`src/rtl/xbar_slave_wrr_arbiter_if.sv`:
```
// xbar_slave_wrr_arbiter_if: master/slave bundle for one crossbar slave port (m_lock under XBAR_ARB_LOCK_EN)
interface xbar_slave_wrr_arbiter_if #(parameter int WIDTH = 32, parameter int WW = 4);
  logic [3:0]         m_req;
  logic [4*WIDTH-1:0] m_data;
  logic [3:0]         m_ack;
  logic               slave_req;
  logic [WIDTH-1:0]   slave_data;
  logic [1:0]         slave_mnum;
  logic               slave_ack;
  logic               cfg_we;
  logic [1:0]         cfg_mnum;
  logic [WW-1:0]      cfg_weight;
`ifdef XBAR_ARB_LOCK_EN
  logic [3:0]         m_lock;
`endif
  modport slave (
`ifdef XBAR_ARB_LOCK_EN
    input  m_lock,
`endif
    input  m_req, m_data, slave_ack, cfg_we, cfg_mnum, cfg_weight,
    output m_ack, slave_req, slave_data, slave_mnum
  );
  modport master (
`ifdef XBAR_ARB_LOCK_EN
    output m_lock,
`endif
    output m_req, m_data, slave_ack, cfg_we, cfg_mnum, cfg_weight,
    input  m_ack, slave_req, slave_data, slave_mnum
  );
endinterface

```
`src/rtl/xbar_slave_wrr_arbiter.sv`:
```
// xbar_slave_wrr_arbiter: registered weighted round-robin arbiter, 4 masters to 1 slave; XBAR_ARB_LOCK_EN adds m_lock
module xbar_slave_wrr_arbiter #(
  parameter int WIDTH = 32,
  parameter int WW    = 4
) (
  input logic clk_i,
  input logic rst_i,
  xbar_slave_wrr_arbiter_if.slave bus
);
  typedef enum logic {IDLE, BUSY} state_t;
  state_t state, state_nx;
  logic [1:0] rr_ptr, grant, sel;
  logic [WW-1:0] credit, wt_sel, wt_g;
  logic [WW-1:0] weight [4];
  logic act, req_g, hs, lock_g, last;
`ifdef XBAR_ARB_LOCK_EN
  assign lock_g = bus.m_lock[grant];
`else
  assign lock_g = 1'b0;
`endif
  // outputs are forced low while reset is held so a mid-burst reset never acks
  assign act    = (state == BUSY) & ~rst_i;
  assign req_g  = bus.m_req[grant];
  assign hs     = act & req_g & bus.slave_ack;
  assign last   = credit == WW'(1);
  assign wt_sel = (weight[sel] == '0) ? WW'(1) : weight[sel];
  assign wt_g   = (weight[grant] == '0) ? WW'(1) : weight[grant];
  always_comb begin
    sel = rr_ptr;
    for (int k = 3; k >= 0; k--)
      if (bus.m_req[2'(rr_ptr + 2'(k))]) sel = 2'(rr_ptr + 2'(k));
  end
  always_comb begin
    state_nx = (state == IDLE) ? (|bus.m_req ? BUSY : IDLE)
             : (!req_g || (hs && last && !lock_g)) ? IDLE : BUSY;
  end
  always_ff @(posedge clk_i) begin
    if (rst_i) begin
      state  <= IDLE;
      rr_ptr <= '0;
      grant  <= '0;
      credit <= '0;
      for (int i = 0; i < 4; i++) weight[i] <= WW'(1);
    end else begin
      state <= state_nx;
      if (bus.cfg_we) weight[bus.cfg_mnum] <= bus.cfg_weight;
      if (state == IDLE && |bus.m_req) begin
        grant  <= sel;
        credit <= wt_sel;
      end
      if (state == BUSY && state_nx == IDLE) rr_ptr <= grant + 2'd1;
      if (hs) credit <= !last ? credit - WW'(1) : lock_g ? wt_g : credit;
    end
  end
  always_comb begin
    bus.slave_req  = act & req_g;
    bus.slave_data = act ? bus.m_data[32'(grant)*WIDTH +: WIDTH] : '0;
    bus.slave_mnum = act ? grant : 2'd0;
    bus.m_ack      = hs ? 4'(4'b0001 << grant) : 4'b0000;
  end
endmodule
```
`src/flat_wrapper.sv`:
```
// flat-port wrapper written by rule: the top's interface ports become plain ports
module xbar_slave_wrr_arbiter_flat 
#(
  parameter int WIDTH = 32,
  parameter int WW    = 4
)
  (clk_i, rst_i, bus_m_req, bus_m_data, bus_slave_ack, bus_cfg_we, bus_cfg_mnum, bus_cfg_weight, bus_m_ack, bus_slave_req, bus_slave_data, bus_slave_mnum);
  xbar_slave_wrr_arbiter_if #(.WIDTH(WIDTH), .WW(WW)) bus_i ();
  input logic clk_i;
  input logic rst_i;
  input wire logic [$bits(bus_i.m_req)-1:0] bus_m_req;
  input wire logic [$bits(bus_i.m_data)-1:0] bus_m_data;
  input wire logic [$bits(bus_i.slave_ack)-1:0] bus_slave_ack;
  input wire logic [$bits(bus_i.cfg_we)-1:0] bus_cfg_we;
  input wire logic [$bits(bus_i.cfg_mnum)-1:0] bus_cfg_mnum;
  input wire logic [$bits(bus_i.cfg_weight)-1:0] bus_cfg_weight;
  output wire logic [$bits(bus_i.m_ack)-1:0] bus_m_ack;
  output wire logic [$bits(bus_i.slave_req)-1:0] bus_slave_req;
  output wire logic [$bits(bus_i.slave_data)-1:0] bus_slave_data;
  output wire logic [$bits(bus_i.slave_mnum)-1:0] bus_slave_mnum;
  assign bus_i.m_req = bus_m_req;
  assign bus_i.m_data = bus_m_data;
  assign bus_i.slave_ack = bus_slave_ack;
  assign bus_i.cfg_we = bus_cfg_we;
  assign bus_i.cfg_mnum = bus_cfg_mnum;
  assign bus_i.cfg_weight = bus_cfg_weight;
  assign bus_m_ack = bus_i.m_ack;
  assign bus_slave_req = bus_i.slave_req;
  assign bus_slave_data = bus_i.slave_data;
  assign bus_slave_mnum = bus_i.slave_mnum;
  xbar_slave_wrr_arbiter #(.WIDTH(WIDTH), .WW(WW)) u_core (.clk_i(clk_i), .rst_i(rst_i), .bus(bus_i));
endmodule
```
`config.mk`:
```
export PLATFORM = asap7
export DESIGN_NAME = xbar_slave_wrr_arbiter_flat
export DESIGN_NICKNAME = d
export VERILOG_FILES = /design/src/rtl/xbar_slave_wrr_arbiter_if.sv /design/src/rtl/xbar_slave_wrr_arbiter.sv /design/src/flat_wrapper.sv
export SDC_FILE = /design/constraint.sdc
export NUM_CORES = 1
export LEC_CHECK = 0
export BUFFER_PORTS_ARGS = -buffer_cell BUFx3_ASAP7_75t_R
export CAP_MARGIN = 20
export CORE_MARGIN = 1.5
export CORE_UTILIZATION = 48
export CORNER = WC
export DETAILED_ROUTE_END_ITERATION = 10
export GPL_ROUTABILITY_DRIVEN = 0
export PLACE_DENSITY = 0.93
export SLEW_MARGIN = 25
export SYNTH_ARGS = -nofsm -noshare
export SYNTH_HDL_FRONTEND = slang
export SYNTH_SLANG_ARGS = --single-unit
```
`constraint.sdc`:
```
# times in ps, capacitances in fF
create_clock -name clk_i -period 472 [get_ports clk_i]
set_input_delay 47.2 -clock clk_i [delete_from_list [all_inputs] [get_ports clk_i]]
set_output_delay 47.2 -clock clk_i [all_outputs]
set_load 2 [all_outputs]
```
==> metrics.yaml <==
status: "finished with violations"
violations: "setup timing"
fin_crit_sh_pct: 109.2
cts_tree: "done"
dp.cells: 640
cp.arrival_ps: 468
dpl-instance-area_um2: 59.19
cts.htree.levels: 1
cp_max_fo: 22
port_buffers: 180
slowest_stage: "DFFHQNx2"
drt_wl_total_um: 1528
endpoint_kind: "output pin"
timing.fmax_ghz: 1.940
die-area_um2: 160.9
drt_iter0_drc: 69
hold_ws_ps: 15.95
yosysUniqueCellTypes: 32
required_ps: 425
grt_use_total_pct: 10.98
synth_fp_nets: 585
core_area_um2: 91.34
worst_pin_slew_ps: 178.2
ys_seq_area_share_pct: 16.20
ys.flop_type: "DFFHQNx1"
ys_warn_count: 1
crit_top_cell: "BUFx6f"
area_growth_pct: 41.95
grt_pass1_wl_um: 2326
drc: 0
netlist_area_um2: 45.01
rows: 35
finalNonFillerCells: 662
endpoint: "bus_slave_data[15]"
rsz0062_at_grt: "true"
r2r_cells: 8
synthCells: 443
p_leak_nw: 989.8
viasPerCell: 6.985
setup_viol: 36
grt_pass1_vias: 4397
postLayoutCoreUtil_pct: 69.94
die_h_um: 12.68
final_layout_size_suffix_gt1_share_pct: 68.75
cp_cell_sequence: "BUFx6f, BUFx12f, AND2x2, AO21x1, OR2x2, OA211x2, BUFx6f"
reg2reg_slack_ps: 0.08
slew_headroom_pct: 44.32
final_common_cell: "BUFx3"
numCtsBuffers: 3
critPathMaxStageDelay_ps: 119
crit_type: "flop to output pin"
clk_pin_slew_ps: 73
cts_buffer_depth: 2
clock_latency_ps: 79
r2r-start: "u_core.grant[0]$_SDFFE_PP0P_"
drv_slew: 0
peakVddDrop_uv: 1230
post-route-cell-area_um2: 63.89
grt_max_degree: 36
power.density_nw_per_um2: 3632
die_w_um: 12.68
fill_cells: 440
ys_seq_elements: 25
wire_per_inst_um: 2.308
firstDrtPassIters: 4
clkSinkCount: 25
critPathLaunch: "u_core.grant[0]$_SDFFE_PP0P_"
cap_violations: 0
final_cell_mix: "BUFx3, AO21x1, AND2x2"
skew_ps: 7.796
synthArstFlopShare_pct: 0
io_pins: 181
timing.critical_path.from_type: "flop"
holdCritPathClass: "primary input to flop"
period_needed_ps: 515.5
fin_nets: 735
root_buffer: "BUFx2"
num_vias: 4624
hold_viol_final: 0
grt.overflow.total: 0
setup_ws_ps: -43.47
diodes: 0
r2r_end: "u_core.credit[2]$_SDFFE_PP0P_"
syn_area_per_cell_um2: 0.1016
dp_hpwl_um: 1192
start_util_pct: 49.27
drtAntennaViolNets: 0
==> cell usage after synthesis, types with 3 or more instances <==
cell | count | area (um^2)
NOR2x1 | 6 | 0.5249
BUFx2 | 65 | 4.739
AND2x2 | 76 | 6.648
AO21x1 | 77 | 6.736
INVx1 | 32 | 1.400
BUFx3 | 3 | 0.2624
OR3x1 | 17 | 1.487
DFFHQNx1 | 25 | 7.290
OA211x2 | 49 | 5.715
OA21x2 | 10 | 1.021
NAND2x1 | 11 | 0.9623
AOI211x1 | 6 | 1.050
AND3x1 | 5 | 0.4374
OR2x2 | 37 | 3.237
==> stage by stage <==
step | setup slack [ps] | setup TNS, ps | power (W)
global placement | 35.34 | 0 | 0.0001917
detailed placement | 24.97 | 0 | 0.0001941
floorplan | 31.32 | 0 | 0.0001610
global route | -55.55 | -1712 | 0.0002394
finish | -43.47 | -1273 | 0.0002320
CTS | -36.95 | -1182 | 0.0002280
==> critical path: cells and delay by family, from the launching register on <==
family	cells	cell delay, ps
buf+inv	3	109
compound gates	2	91
simple gates	2	69
flops	1	119
==> how the worst min path moves through the flow <==
| stage | from | endpoint | slack, ps | depth (start not counted) |
|---|---|---|---|---|
| finish | bus_cfg_weight[2] | u_core.weight[0][2]$_SDFFCE_PN0P_ | 16 | 3 |
| global route | bus_cfg_weight[2] | u_core.weight[2][2]$_SDFFCE_PN0P_ | 12 | 3 |
| CTS | bus_cfg_weight[2] | u_core.weight[2][2]$_SDFFCE_PN0P_ | 17 | 3 |
| detailed placement | rst_i | u_core.state$_SDFF_PP0_ | 74 | 2 |
| global placement | rst_i | u_core.state$_SDFF_PP0_ | 73 | 2 |
| floorplan | bus_cfg_weight[1] | u_core.weight[0][1]$_SDFFCE_PN0P_ | 60 | 1 |
==> state kept, by name, summed over array words and instances, names as in the netlist <==
register       flops
u_core.rr_ptr      2
u_core.grant       2
u_core.state       1
u_core.weight     16
u_core.credit      4
==> power by group <==
part / switching [W] / internal (W)
combinational: 0.0000582 / 0.0000910
clock: 0.0000166 / 0.00000658
sequential: 0.00000394 / 0.0000547
total: 0.0000788 / 0.000152
==> cells by family (layout without fill, tap and decap cells) <==
| logic type | Yosys count | count (layout) | share of synthesized area [%] |
|---|---|---|---|
| DFF | 25 | 25 | 16.20 |
| buffers and inverters | 102 | 251 | 14.87 |
| and+or+nand+nor | 160 | 160 | 32.17 |
| xor gates and xnor gates | 3 | 3 | 1.069 |
| AOI/OAI and AO/OA | 153 | 153 | 35.70 |
==> per-layer routing <==
layer	part of all wire [%]	wire length [um]	vias up	GRT usage [%]
M3	46	706	395	21.10
M2	34	515	2362	23.78
M4	13	201	93	4.667
M6	0	0	0	0
M5	6.9	106	0	4.070
M1	-	-	1774	-
M7	0	0	-	0
==> repair_timing <==
item,in CTS,in global routing
cloned,1,0
hold buffers,7,0
setup buffers,7,3
setup endpoints to repair,36,41
hold endpoints to repair,14,0
pin swaps,3,2
gates resized for setup,46,9
==> final cells by class <==
class | instances | area (um^2) | area share [%]
Inverter | 32 | 1.458 | 2.282
Multi-Input combinational cell | 316 | 31.26 | 48.93
Clock inverter | 1 | 0.1166 | 0.1826
Timing Repair Buffer | 215 | 21.48 | 33.61
Clock buffer | 3 | 0.2187 | 0.3423
Sequential cell | 25 | 7.319 | 11.46
Tap cell | 70 | 2.041 | 3.195
No activity file was read; power rests on OpenSTA's default activity.
